===== src/rtl/okwireout_bank_pkg.sv =====
// Shared constants for the Wire Out bank: okHE/okEH field positions and the legal
// address window for wire-out endpoints.
package okwireout_bank_pkg;

  localparam logic [7:0] WIRE_ADDR_MIN = 8'h20;
  localparam logic [7:0] WIRE_ADDR_MAX = 8'h3F;
  localparam int         WIRE_W        = 32;

  localparam int HE_W          = 113;
  localparam int EH_W          = 65;
  localparam int HE_RESET      = 1;
  localparam int HE_ADDR_LSB   = 4;
  localparam int HE_ADDR_W     = 8;
  localparam int HE_WIREUPDATE = 44;

endpackage


===== src/rtl/okwireout_bank_chan.sv =====
// One wire-out channel: a hold register, plus an OR accumulator when the channel
// is in sticky mode so events between captures are never lost.
module okwireout_chan
  import okwireout_bank_pkg::*;
#(
  parameter bit STICKY = 1'b0
) (
  input  logic              clk,
  input  logic              rst_n,
  input  logic              srst,
  input  logic              capture,
  input  logic [WIRE_W-1:0] din,
  output logic [WIRE_W-1:0] hold
);

  if (STICKY) begin : g_sticky
    logic [WIRE_W-1:0] acc;

    // Bits seen in the capture cycle go into this snapshot, not the next one.
    always_ff @(posedge clk or negedge rst_n) begin
      if (!rst_n) begin
        acc  <= '0;
        hold <= '0;
      end else if (srst) begin
        acc  <= '0;
        hold <= '0;
      end else if (capture) begin
        hold <= acc | din;
        acc  <= '0;
      end else begin
        acc <= acc | din;
      end
    end
  end else begin : g_level
    always_ff @(posedge clk or negedge rst_n) begin
      if (!rst_n) begin
        hold <= '0;
      end else if (srst) begin
        hold <= '0;
      end else if (capture) begin
        hold <= din;
      end
    end
  end

endmodule


===== src/rtl/okwireout_bank.sv =====
// Bank of Wire Out endpoints at consecutive host addresses, captured together on
// each wire-update so the host always reads a coherent snapshot.
module okwireout_bank
  import okwireout_bank_pkg::*;
#(
  parameter int              N_CH        = 4,
  parameter logic [7:0]      BASE_ADDR   = 8'h20,
  parameter logic [N_CH-1:0] STICKY_MASK = '0,
  parameter bit              STATUS_EN   = 1'b0
) (
  input  logic                   ti_clk,
  input  logic                   ti_reset_n,
  input  logic [HE_W-1:0]        okHE,
  output logic [EH_W-1:0]        okEH,
  input  logic [WIRE_W*N_CH-1:0] ep_datain,
  output logic                   ep_captured
);

  localparam int         LAST_ADDR   = int'(BASE_ADDR) + N_CH - 1 + (STATUS_EN ? 1 : 0);
  localparam logic [7:0] STATUS_ADDR = 8'(int'(BASE_ADDR) + N_CH);

  if (BASE_ADDR < WIRE_ADDR_MIN || LAST_ADDR > int'(WIRE_ADDR_MAX) || N_CH < 1) begin : g_range_err
    $error("okwireout_bank: endpoint addresses fall outside the 0x20-0x3F wire-out range");
  end

  logic                 srst;
  logic                 capture;
  logic [HE_ADDR_W-1:0] ti_addr;
  logic                 unused_he;

  assign srst      = okHE[HE_RESET];
  assign capture   = okHE[HE_WIREUPDATE];
  assign ti_addr   = okHE[HE_ADDR_LSB +: HE_ADDR_W];
  assign unused_he = ^okHE;

  logic [WIRE_W-1:0] hold [N_CH];

  for (genvar k = 0; k < N_CH; k++) begin : g_chan
    okwireout_chan #(
      .STICKY (STICKY_MASK[k])
    ) u_chan (
      .clk     (ti_clk),
      .rst_n   (ti_reset_n),
      .srst    (srst),
      .capture (capture),
      .din     (ep_datain[WIRE_W*k +: WIRE_W]),
      .hold    (hold[k])
    );
  end

  logic [WIRE_W-1:0] status_hold;

  if (STATUS_EN) begin : g_status
    logic [WIRE_W-1:0] cnt;

    // Status reports the capture count including the capture that loaded it.
    always_ff @(posedge ti_clk or negedge ti_reset_n) begin
      if (!ti_reset_n) begin
        cnt         <= '0;
        status_hold <= '0;
      end else if (srst) begin
        cnt         <= '0;
        status_hold <= '0;
      end else if (capture) begin
        cnt         <= cnt + 1'b1;
        status_hold <= cnt + 1'b1;
      end
    end
  end else begin : g_no_status
    assign status_hold = '0;
  end

  always_ff @(posedge ti_clk or negedge ti_reset_n) begin
    if (!ti_reset_n) begin
      ep_captured <= 1'b0;
    end else begin
      ep_captured <= capture & ~srst;
    end
  end

  logic [WIRE_W-1:0] rd_data;

  always_comb begin
    rd_data = '0;
    for (int k = 0; k < N_CH; k++) begin
      if (ti_addr == 8'(int'(BASE_ADDR) + k)) rd_data = hold[k];
    end
    if (STATUS_EN && ti_addr == STATUS_ADDR) rd_data = status_hold;
  end

  // READY and REGREADDATA stay zero: this endpoint never drives register reads.
  assign okEH = {32'd0, 1'b0, rd_data};

endmodule


===== config.mk =====
export PLATFORM = ihp-sg13g2
export DESIGN_NAME = okwireout_bank
export DESIGN_NICKNAME = d
export VERILOG_FILES = /design/src/rtl/okwireout_bank_pkg.sv /design/src/rtl/okwireout_bank_chan.sv /design/src/rtl/okwireout_bank.sv
export SDC_FILE = /design/constraint.sdc
export NUM_CORES = 1
export LEC_CHECK = 0
export BUFFER_PORTS_ARGS = -buffer_cell sg13g2_buf_2
export CAP_MARGIN = 10
export CELL_PAD_IN_SITES_DETAIL_PLACEMENT = 1
export CELL_PAD_IN_SITES_GLOBAL_PLACEMENT = 2
export CORE_UTILIZATION = 29
export CTS_BUF_LIST = sg13g2_buf_4
export DETAILED_ROUTE_END_ITERATION = 10
export PLACE_DENSITY_LB_ADDON = 0.1
export SLEW_MARGIN = 25
export SYNTH_ARGS = -nofsm -noshare
export SYNTH_HDL_FRONTEND = slang
export SYNTH_SLANG_ARGS = --single-unit

===== constraint.sdc =====
create_clock -name ti_clk -period 0.8 [get_ports ti_clk]
set_input_delay 0.12 -clock ti_clk [delete_from_list [all_inputs] [get_ports ti_clk]]
set_output_delay 0.12 -clock ti_clk [all_outputs]
set_load 0.02 [all_outputs]

# Yosys cells after proc, flatten, opt, wreduce, memory -nomap -nowiden
# Index checks and enable logic that the tools add are counted.
op_classes:
  n_addsub: 0
  multipliers: 0
  n_div: 0
  order_cmp: 0
  eq_ne: 4
  shift: 0
  n_mux: 12
  bitwise_logic: 2
  reduce_logical: 1
ops:
  columns: ["op", "count"]
  rows:
  - ["32-bit 2-to-1 mux", 12]
  - ["8-bit by 6-bit == test with 1-bit output (second input constant)", 4]
  - ["2-bit nonzero test", 1]
  - ["1-bit AND", 1]
  - ["1-bit inverter", 1]
totals:
  regBits: 129
  latchBits: 0
  mem_bits_rw: 0
  romBits: 0
  inputBits: 243
  elab_cells: 24
  n_memories: 0

# Logic depth before layout (Yosys ltp)
# Gate-level depths: netlist of the first run.
depth:
  word_depth: 5
  ltp_mapped: 5
  ltp_nobuf: 2

# Hierarchy
# A second synthesis of the first run with hierarchy kept.
hier_totals:
  hier_cells: 672
  area_unflattened_um2: 13470.1
by_module_without_submodules:
  columns: ["mod", "instances", "cells_per_inst", "area_per_inst_um2", "seq_area_each_um2"]
  rows:
  - ["okwireout_chan", 4, 139, 2826.8, 1567.6]
  - ["okwireout_bank", 1, 116, 2162.8, 49.0]

# Worst setup path after synthesis of the first run
# OpenSTA, ideal clock, no wires.
synth_path:
  kind: "input port to output port"
  from: "input port okHE[4]"
  to: "output port okEH[10]"
  t_arrival_ps: 662
  path_slack_ps: 18
  cell_stages: 4
  cell_sequence: "buf_16 -> buf_16 -> mux4_1 -> and4_1"
synth_via:
  elab_chain_len: 5
synth_rtl:
  columns: ["element", "line_no", "source"]
  rows:
  - ["from (decl)", "okwireout_bank.sv:13", "input logic [HE_W-1:0] okHE,"]
  - ["8-bit by 6-bit == test with 1-bit output", "okwireout_bank.sv:86", "if (ti_addr == 8'(int'(BASE_ADDR) + k)) rd_data = hold[k];"]
  - ["32-bit 2-to-1 mux (3 in series)", "okwireout_bank.sv:86", null]
  - ["32-bit 2-to-1 mux (*)", "okwireout_bank.sv:86", null]
  - ["to (decl)", "okwireout_bank.sv:14", "output logic [EH_W-1:0] okEH,"]
# Mark *: on every way between the ends. The rest lies on a longest branch, timed or not.

# Worst setup path after layout of the first run
layout_path:
  from: "register g_chan[3].u_chan.hold[1]"
  to: "output port okEH[1]"
layout_via:
  elab_chain_len: 1
layout_rtl:
  columns: ["element", "line_no", "source"]
  rows:
  - ["from (decl)", "okwireout_bank_chan.sv:13", "output logic [WIRE_W-1:0] hold"]
  - ["from (signal assigned)", "okwireout_bank_chan.sv:41", "hold <= din;"]
  - ["32-bit 2-to-1 mux", "okwireout_bank.sv:86", null]
# No other way between the ends.

==> metrics.yaml, run 1 <==
placed_design:
  pre_cts_ws_ns: -0.214
  portBuffers: 172
  place.gp.congestion: 0.563
  dp_hpwl_um: 26300
  placed_cells: 932
  dpl_cell_area_um2: 15500
timing:
  grt_setup_unrepaired: "yes"
  setup_slack_ns: -0.336
  worst_pin_slew_ns: 0.219
  finalCriticalPeriod_ns: 1.14
  drv_fanout: 1
  period_share_pct: 142
  hold_violations: 0
  clock.fmax_mhz: 880
  slew_violations: 0
  setup_viol: 32
  finClkSkew_ns: 0
  maxSlewHeadroom_pct: 91.3
critical_path:
  cp-end-kind: "output pin"
  crit_fanout: 2
  cp-start-kind: "flop"
  r2r-start: "g_chan[0].u_chan.hold[11]"
  crit_arrival_ns: 1.02
  worstSetupPathType: "reg -> out"
  cp.required_ns: 0.68
  crit_start: "g_chan[3].u_chan.hold[1]"
  r2r_cells: 4
  timing.rr.end: "g_chan[0].u_chan.hold[11]"
  crit_path_end: "okEH[1]"
  reg2reg_setup_slack_ns: 0.20
yosys:
  synthCells: 677
  ys_seq_elements: 129
  synth_area_um2: 12400
  ys.warnings.count: 1
  yosys-top-cells-area: "dfrbpq_1 (51%), mux4_1 (9.8%), a21oi_1 (9.4%)"
  yosysTopAreaCellShare_pct: 51.0
  ys_seq_area_share_pct: 51.0
  synth_largest_area_cell: "dfrbpq_1"
  syn-mean-instance-area_um2: 18.3
  yosysUniqueCellTypes: 15
clock_network:
  clk_pin_slew_worst_paths_ns: 0.04
  cts_made_buffers: 49
  cts_tree: "built"
  clk_latency_ns: 0.39
  htreeDepth: 5
  clk_root_buffer_cell: "buf_4"
  clockBufferDepth: 3
  clock-sinks: 129
route:
  wire_per_inst_um: 29.6
  drtAntennaViolNets: 0
  viasPerCell: 5.36
  metal3_wirelength_um: 15100
  wl_metal2_um: 19400
  dr.first_iter.drc_count: 292
  firstDrtPassIters: 6
  drc: 0
  num_vias: 6322
  dr_wl_metal4_um: 393
  highest_layer: "Metal4"
  wirelength_um: 34800
layout:
  final_common_cell: "buf_2"
  final_area_um2: 19400
  fill_cells: 2750
  layout_common_cells: "buf_2 (161), nand2_1 (128), nand2b_1 (128), a21oi_1 (128), dlygate4sd3_1 (128)"
  multi_input_comb_area_um2: 4980
  area_growth_pct: 56.8
  stdcell_count: 1179
  fin_nets: 1423
  drive_above_1_share_pct: 33.2
  num_antenna_cells: 0
  ff_latch_area_um2: 6440
floorplanning:
  placementRows: 54
  initial_core_util_pct: 29.5
  die_area_um2: 58400
  ioPinCount: 309
  core_area_um2: 42000
  die_w_um: 242
  die_height_um: 242
  nWellTaps: 0
outcome:
  status: "finished with violations"
  violations: "max-fanout violations, negative setup slack"
pwr:
  p_leak_nw: 1500
  power.density_nw_per_um2: 800
  ir_worst_vdd_mv: 14.2
global_routing:
  grt_max_degree: 17
  antenna_found_initial: 0
  grt_pass1_wl_um: 53000
  grt_pass1_vias: 7315
  overflow: 0
  grt_usage_pct: 7.94
hold_path:
  min_path_type: "in -> async"
run:
  cap_violations: 0
==> synth_stat cells <==
cell      count
buf_16        6
buf_1        39
dfrbpq_1    129
buf_4         2
tielo         1
a21oi_1     128
buf_2        44
nor2b_2       1
nand2_1     128
nand2b_1    128
mux4_1       32
buf_8         4
and4_1       32
nor2b_1       1
nor2_2        2
==> metrics by stage <==
| step | TNS [ns] | total power, mW | hold WS, ns | utilization [%] |
|---|---|---|---|---|
| floorplan | 0 | 10.2 | 0.217 | - |
| global placement | -5.71 | 11.0 | 0.290 | 36.9 |
| detailed placement | -7.18 | 11.1 | 0.294 | 36.9 |
| CTS | -11.31 | 15.5 | 0.0362 | 45.8 |
| global route | -13.01 | 16.1 | 0.00847 | 46.2 |
| finish | -10.05 | 15.5 | 0.0519 | 46.2 |
==> registers in the layout, summed over array words and instances, names as in the netlist <==
signal	count
g_chan.u_chan.hold	128
ep_captured	1
==> how the worst min path moves through the flow <==
| stage | to | startpoint | slack, ns | cells after the start |
|---|---|---|---|---|
| 5_1_grt | ep_captured | okHE[44] | 0.008 | 3 |
| 4_1_cts | ep_captured | okHE[44] | 0.04 | 3 |
| 3_5_place_dp | g_chan[1].u_chan.hold[16] | ep_datain[48] | 0.29 | 3 |
| 6_report | g_chan[2].u_chan.hold[22] | ti_reset_n | 0.05 | 2 |
| 3_3_place_gp | g_chan[2].u_chan.hold[1] | g_chan[2].u_chan.hold[1] | 0.29 | 2 |
| 2_1_floorplan | ep_captured | ti_reset_n | 0.22 | 0 |
==> timing repair <==
item	in CTS	in global routing
pin swaps	32	0
gates resized for setup	64	40
hold buffers	128	0
setup endpoints to repair	33	33
gates cloned	0	0
hold endpoints to repair	128	0
setup buffers	53	16
==> critical path: stages (launching register included) <==
cell and delay [ns]:
dfrbpq_1 0.19, mux4_1 0.16, and4_2 0.19, buf_8 0.09
==> report_power, final <==
part	switching, mW	internal (mW)	total, mW
Sequential	0.112	9.16	9.27
Clock	1.78	2.23	4.01
Combinational	0.851	1.39	2.24
Total	2.74	12.8	15.5
==> final cells by class <==
class | count | share of cell area (%)
timing repair buffer | 515 | 36.2
multi-input combinational | 452 | 25.7
clock buffer | 49 | 3.66
tie | 33 | 1.23
clock inverter | 1 | 0.0280
sequential | 129 | 33.2
==> layer usage <==
layer | track usage (%) | vias up
Metal1 | - | 3383
Metal2 | 20.0 | 2892
Metal3 | 12.5 | 47
Metal4 | 0 | 0
Metal5 | 0 | -
==> kinds of logic (layout without fill, tap and decap cells) <==
group | Yosys count | count (layout) | share of synthesized area [%]
simple gates | 292 | 292 | 21.0
compound gates | 128 | 128 | 9.38
other cells | 1 | 33 | 0.0586
flops | 129 | 129 | 51.0
mux | 32 | 32 | 9.85
buf+inv | 95 | 565 | 8.70
No activity file was read; power rests on OpenSTA's default activity.
==> run 2, diff against run 1 <==
--- a/config.mk
+++ b/config.mk
@@ -13,6 +13,7 @@
 export CTS_BUF_LIST = sg13g2_buf_4
 export DETAILED_ROUTE_END_ITERATION = 10
 export PLACE_DENSITY_LB_ADDON = 0.1
+export RECOVER_POWER = 25
 export SLEW_MARGIN = 25
 export SYNTH_ARGS = -nofsm -noshare
 export SYNTH_HDL_FRONTEND = slang
==> run 2 against run 1 <==
Compared with the run above:
- the flow still finishes with violations (max-fanout violations, negative setup slack)
- sequential power about the same
- setup slack about the same
- clock power about the same
- count of clock-buffer cells in the layout unchanged
- flip-flop and latch count unchanged
- register-to-register slack about the same
- die area unchanged
- combinational power about the same
- critical path depth unchanged
- power decreased by 0.21%
- utilization decreased by 0.26 points
- largest cell class unchanged
- highest routed layer unchanged
==> metrics.yaml, run 2 (same netlist as run 1, synthesis figures left out) <==
outcome:
  status: "finished with violations"
  violations: "max-fanout violations, negative setup slack"
placed_design:
  dp_hpwl_um: 26300  # unchanged
  placed_cells: 932  # unchanged
  pre_cts_ws_ns: -0.214  # unchanged
  place.gp.congestion: 0.563  # unchanged
  portBuffers: 172  # unchanged
clock_network:
  clock-sinks: 129  # unchanged
  cts_tree: "built"
  cts_made_buffers: 49  # unchanged
  clk_pin_slew_worst_paths_ns: 0.04  # about the same
  clk_latency_ns: 0.39  # about the same
  htreeDepth: 5  # unchanged
  clk_root_buffer_cell: "buf_4"
  clockBufferDepth: 3  # unchanged
layout:
  final_common_cell: "buf_2"
  multi_input_comb_area_um2: 4980  # unchanged
  largest_reg_flops: 128  # unchanged
  stdcell_count: 1179  # unchanged
  num_antenna_cells: 0  # unchanged
  regMostFlops: "g_chan.u_chan.hold"
  fill_cells: 2761  # +0.40%
  area_growth_pct: 55.9
  fin_nets: 1423  # unchanged
  ff_latch_area_um2: 6440  # unchanged
  drive_above_1_share_pct: 32.4  # -0.85 points
  reg.largest.list: "g_chan.u_chan.hold (128), ep_captured (1)"
timing:
  setup_slack_ns: -0.336  # +0.000129 ns
  setup_tns_ns: -10.06  # -0.00980 ns
  clock.fmax_mhz: 880  # about the same
  hold_violations: 0  # unchanged
  maxSlewHeadroom_pct: 89.6  # -1.6 points
  finalCriticalPeriod_ns: 1.14  # -0.000129 ns
  drv_fanout: 1  # unchanged
  period_share_pct: 142  # about the same
  finClkSkew_ns: 0  # unchanged
  setup_viol: 32  # unchanged
  grt_setup_unrepaired: "yes"
  slew_violations: 0  # unchanged
  worst_pin_slew_ns: 0.260  # +0.0411 ns
pwr:
  power.density_nw_per_um2: 802  # +0.36%
  ir_worst_vdd_mv: 14.2  # about the same
  p_leak_nw: 1510  # +0.19%
floorplanning:
  die_height_um: 242  # unchanged
  placementRows: 54  # unchanged
  core_area_um2: 42000  # unchanged
  nWellTaps: 0  # unchanged
  ioPinCount: 309  # unchanged
  die_area_um2: 58400  # unchanged
  die_w_um: 242  # unchanged
  initial_core_util_pct: 29.5  # unchanged
global_routing:
  antenna_found_initial: 0  # unchanged
  grt_pass1_wl_um: 53000  # unchanged
  grt_usage_pct: 7.94  # unchanged
  overflow: 0  # unchanged
  grt_max_degree: 17  # unchanged
  grt_pass1_vias: 7315  # unchanged
critical_path:
  crit_fanout: 2  # unchanged
  worstSetupPathType: "reg -> out"
  crit_arrival_ns: 1.02  # about the same
  r2r_cells: 4  # unchanged
  cp-start-kind: "flop"
  cp-end-kind: "output pin"
  cp.required_ns: 0.68  # about the same
hold_path:
  min_path_type: "in -> reg"
  whs_path_depth: 3
route:
  wirelength_um: 34800  # -0.23%
  num_vias: 6344  # +0.35%
  drtAntennaViolNets: 0  # unchanged
  firstDrtPassIters: 6  # unchanged
  wire_per_inst_um: 29.5  # -0.23%
  drc: 0  # unchanged
  dr.first_iter.drc_count: 283  # -3.1%
  viasPerCell: 5.38  # +0.35%
run:
  cap_violations: 0  # unchanged
==> run 2: changes by cell type in the layout (fill, tap and decap cells not counted) <==
cell / previous run / this run
buf_8: 90 / 84
buf_4: 59 / 58
buf_1: 118 / 128
buf_2: 161 / 158
==> run 2: area by class of cell <==
type,count,area share [%]
Clock inverter,1,0.0282
Multi-Input combinational cell,452,25.8
Timing Repair Buffer,515,35.9
Clock buffer,49,3.68
Tie cell,33,1.24
Sequential cell,129,33.4
==> run 2: path summary, 6_finish.rpt <==
check,endpoint,start,slack [ns]
hold reg to reg,g_chan[3].u_chan.hold[11],g_chan[3].u_chan.hold[11],0.30
max in group asynchronous,g_chan[0].u_chan.hold[0],ti_reset_n,0.08
hold / removal,ep_captured,okHE[44],0.06
min in group asynchronous,g_chan[2].u_chan.hold[22],ti_reset_n,0.10
setup / recovery,okEH[1],g_chan[3].u_chan.hold[1],-0.34
setup reg to reg,g_chan[0].u_chan.hold[11],g_chan[0].u_chan.hold[11],0.20
==> run 2: timing repair <==
item                                    4_1_cts  5_1_grt
endpoints found under the setup margin       33       33
setup buffers                                53       16
hold buffers                                128        0
gates resized for setup                      64       40
pin swaps                                    32        0
endpoints found under the hold margin       128        0
==> run 2: layer usage <==
| layer | track usage [%] | wire length, um | up-vias |
|---|---|---|---|
| Metal5 | 0 | 0 | - |
| Metal4 | 0 | 368 | 0 |
| Metal3 | 12.5 | 15100 | 43 |
| Metal2 | 20.0 | 19300 | 2917 |
| Metal1 | - | - | 3384 |
==> run 2: worst max-delay path, stage by stage, from the launching register on <==
cell and delay [ns]:
dfrbpq_1 0.19, mux4_1 0.16, and4_2 0.19, buf_8 0.09
==> run 2: through the flow <==
stage / util, % / instance area, um2 / hold slack, ns / power, mW
CTS: 45.8 / 19200 / 0.0362 / 15.5
detailed placement: 36.9 / 15500 / 0.294 / 11.1
global route: 45.9 / 19300 / 0.00847 / 16.1
floorplan: - / 12600 / 0.217 / 10.2
global placement: 36.9 / 15500 / 0.290 / 11.0
finish: 45.9 / 19300 / 0.0563 / 15.5
==> run 2: power breakdown <==
group	total [mW]	switching (mW)	internal, mW
Sequential	9.27	0.112	9.15
Combinational	2.21	0.845	1.37
Clock	4.02	1.78	2.23
Total	15.5	2.74	12.8
==> run 3, diff against run 2 <==
==> constraint.sdc (replaced) <==
create_clock -name ti_clk -period 1.03 [get_ports ti_clk]
set_input_delay 0.1545 -clock ti_clk [delete_from_list [all_inputs] [get_ports ti_clk]]
set_output_delay 0.1545 -clock ti_clk [all_outputs]
set_load 0.02 [all_outputs]
==> run 3 against run 2 <==
Compared with the run above:
- the flow still finishes with violations (max-fanout violations, negative setup slack)
- sequential share of layout area is 0.56 points higher
- clock power is 22% lower
- first-iteration DRC count is 14% lower
==> metrics.yaml, run 3 (same netlist as run 1, synthesis figures left out) <==
outcome:
  status: "finished with violations"
  violations: "max-fanout violations, negative setup slack"
floorplanning:
  die_w_um: 242  # unchanged
  placementRows: 54  # unchanged
  nWellTaps: 0  # unchanged
  ioPinCount: 309  # unchanged
  initial_core_util_pct: 29.5  # unchanged
  die_height_um: 242  # unchanged
  die_area_um2: 58400  # unchanged
  core_area_um2: 42000  # unchanged
run:
  cap_violations: 0  # unchanged
timing:
  finalCriticalPeriod_ns: 1.19
  drv_fanout: 1  # unchanged
  hold_violations: 0  # unchanged
  maxSlewHeadroom_pct: 89.4  # -0.24 points
  worst_pin_slew_ns: 0.266  # +0.00589 ns
  setup_slack_ns: -0.162  # +0.174 ns
  clock.fmax_mhz: 839
  setup_tns_ns: -6.19  # +3.87 ns
  setup_viol: 91  # +180%
  grt_setup_unrepaired: "yes"
  finClkSkew_ns: 0  # unchanged
  period_share_pct: 116
  slew_violations: 0  # unchanged
clock_network:
  clk_latency_ns: 0.39  # about the same
  clockBufferDepth: 3  # unchanged
  cts_tree: "built"
  clk_pin_slew_worst_paths_ns: 0.04  # about the same
  cts_made_buffers: 49  # unchanged
  clk_root_buffer_cell: "buf_4"
  htreeDepth: 5  # unchanged
  clock-sinks: 129  # unchanged
route:
  wirelength_um: 35000  # +0.58%
  wire_per_inst_um: 29.6  # +0.32%
  dr.first_iter.drc_count: 244  # -14%
  drtAntennaViolNets: 0  # unchanged
  viasPerCell: 5.45  # +1.2%
  drc: 0  # unchanged
  num_vias: 6436  # +1.5%
  firstDrtPassIters: 4  # -2
critical_path:
  cp.required_ns: 0.88  # +0.20 ns
  cp_slowest_cell: "dfrbpq_1"
  worst_path_largest_cell_delay_ns: 0.19  # about the same
  cp-start-kind: "flop"
  cp-end-kind: "output pin"
  r2r_cells: 4  # unchanged
  path_cells: "mux4_1 > and4_1 > buf_8"
  crit_arrival_ns: 1.04  # +0.02 ns
  worstSetupPathType: "reg -> out"
  crit_fanout: 2  # unchanged
layout:
  final_common_cell: "buf_2"
  reg.largest.list: "g_chan.u_chan.hold (128), ep_captured (1)"
  fin_nets: 1426  # +0.21%
  num_antenna_cells: 0  # unchanged
  area_growth_pct: 52.4
  layout_common_cells: "buf_2 (157), buf_1 (150), dlygate4sd3_1 (130)"
  largest_reg_flops: 128  # unchanged
  drive_above_1_share_pct: 28.8  # -3.6 points
  regMostFlops: "g_chan.u_chan.hold"
  stdcell_count: 1182  # +0.25%
pwr:
  seqPwrFrac_pct: 60.0  # +0.2 points
  power.density_nw_per_um2: 634  # -21%
  switchingPower_mw: 2.14  # -22%
  p_sw_share_pct: 17.9  # +0.23 points
  p_leak_nw: 1520  # +1.0%
  pwr-share-clk_pct: 26.3  # +0.4 points
  p_comb_share_pct: 13.7  # -0.6 points
  power.internal_mw: 9.82  # -23%
  ir_worst_vdd_mv: 8.94  # -37%
global_routing:
  antenna_found_initial: 0  # unchanged
  overflow: 0  # unchanged
  grt_max_degree: 17  # unchanged
  grt_usage_pct: 7.84  # -0.094 points
  grt_pass1_vias: 7354  # +0.53%
  grt_pass1_wl_um: 52700  # -0.63%
hold_path:
  min_path_type: "in -> reg"
  whs_path_depth: 3  # unchanged
placed_design:
  dp_hpwl_um: 26000  # -1.4%
  portBuffers: 172  # unchanged
  placed_cells: 924  # -0.86%
  place.gp.congestion: 0.562  # -0.30%
[run 3: cell types whose count changed in the layout (fill, tap and decap cells not counted)]
cell,delta
and4_1,-2
and4_2,+2
buf_1,+22
buf_16,-6
buf_2,-1
buf_4,-2
buf_8,-12
dfrbpq_1,+22
dfrbpq_2,-22
dlygate4sd3_1,+2
[run 3: worst paths after layout]
kind                                                start                         to  slack [ns]
worst max register to register  g_chan[1].u_chan.hold[26]  g_chan[1].u_chan.hold[26]        0.40
worst min register to register  g_chan[0].u_chan.hold[15]  g_chan[0].u_chan.hold[15]        0.30
max in group asynchronous                      ti_reset_n   g_chan[2].u_chan.hold[3]       -0.07
worst max-delay path             g_chan[2].u_chan.hold[2]                    okEH[2]       -0.16
worst min-delay path                              okHE[1]  g_chan[2].u_chan.hold[27]        0.09
min in group asynchronous                      ti_reset_n  g_chan[2].u_chan.hold[22]        0.42
[run 3: power by group through the flow]
stage	clock (mW)	sequential [mW]	combinational, mW
2_1_floorplan	0	7.19	0.703
3_3_place_gp	0	7.21	1.26
3_5_place_dp	0	7.22	1.28
4_1_cts	3.18	7.15	1.64
5_1_grt	3.45	7.19	1.78
6_report	3.14	7.18	1.64
[run 3: critical path: cells and delay by family, from the launching register on]
| family | cells | cell delay (ns) |
|---|---|---|
| flops | 1 | 0.19 |
| simple gates | 1 | 0.19 |
| mux | 1 | 0.18 |
| buf+inv | 1 | 0.09 |
[run 3: layout make-up]
type / count / area [um2]
timing repair buffer: 518 / 6530
clock buffer: 49 / 711
multi-input combinational: 452 / 4990
clock inverter: 1 / 5.44
fill: 2791 / 23200
sequential: 129 / 6400
tie: 33 / 240
[run 3: timing repair]
action                                 4_1_cts  5_1_grt
setup endpoints to repair                   32       32
endpoints found under the hold margin      131        1
pin swaps                                   28        0
gates resized for setup                     46       39
hold buffers                               129        1
setup buffers                               54       24
[run 3: through the flow]
step	util (%)	cell area [um2]	power, mW	setup slack, ns	hold slack [ns]
5_1_grt	44.9	18900	12.4	-0.262	0.0958
3_5_place_dp	35.7	15000	8.50	-0.148	0.295
6_report	44.9	18900	12.0	-0.162	0.0922
3_3_place_gp	35.7	15000	8.47	-0.150	0.289
4_1_cts	44.5	18700	12.0	-0.195	0.00140
2_1_floorplan	-	12600	7.89	0.179	0.252
[run 3: per-layer routing]
metal	routed length [um]	track usage (%)	vias up	share of wire, %
Metal3	15000	12.3	39	43
Metal5	0	0	-	0
Metal1	-	-	3401	-
Metal4	216	0.0299	0	0.62
Metal2	19800	19.9	2996	57
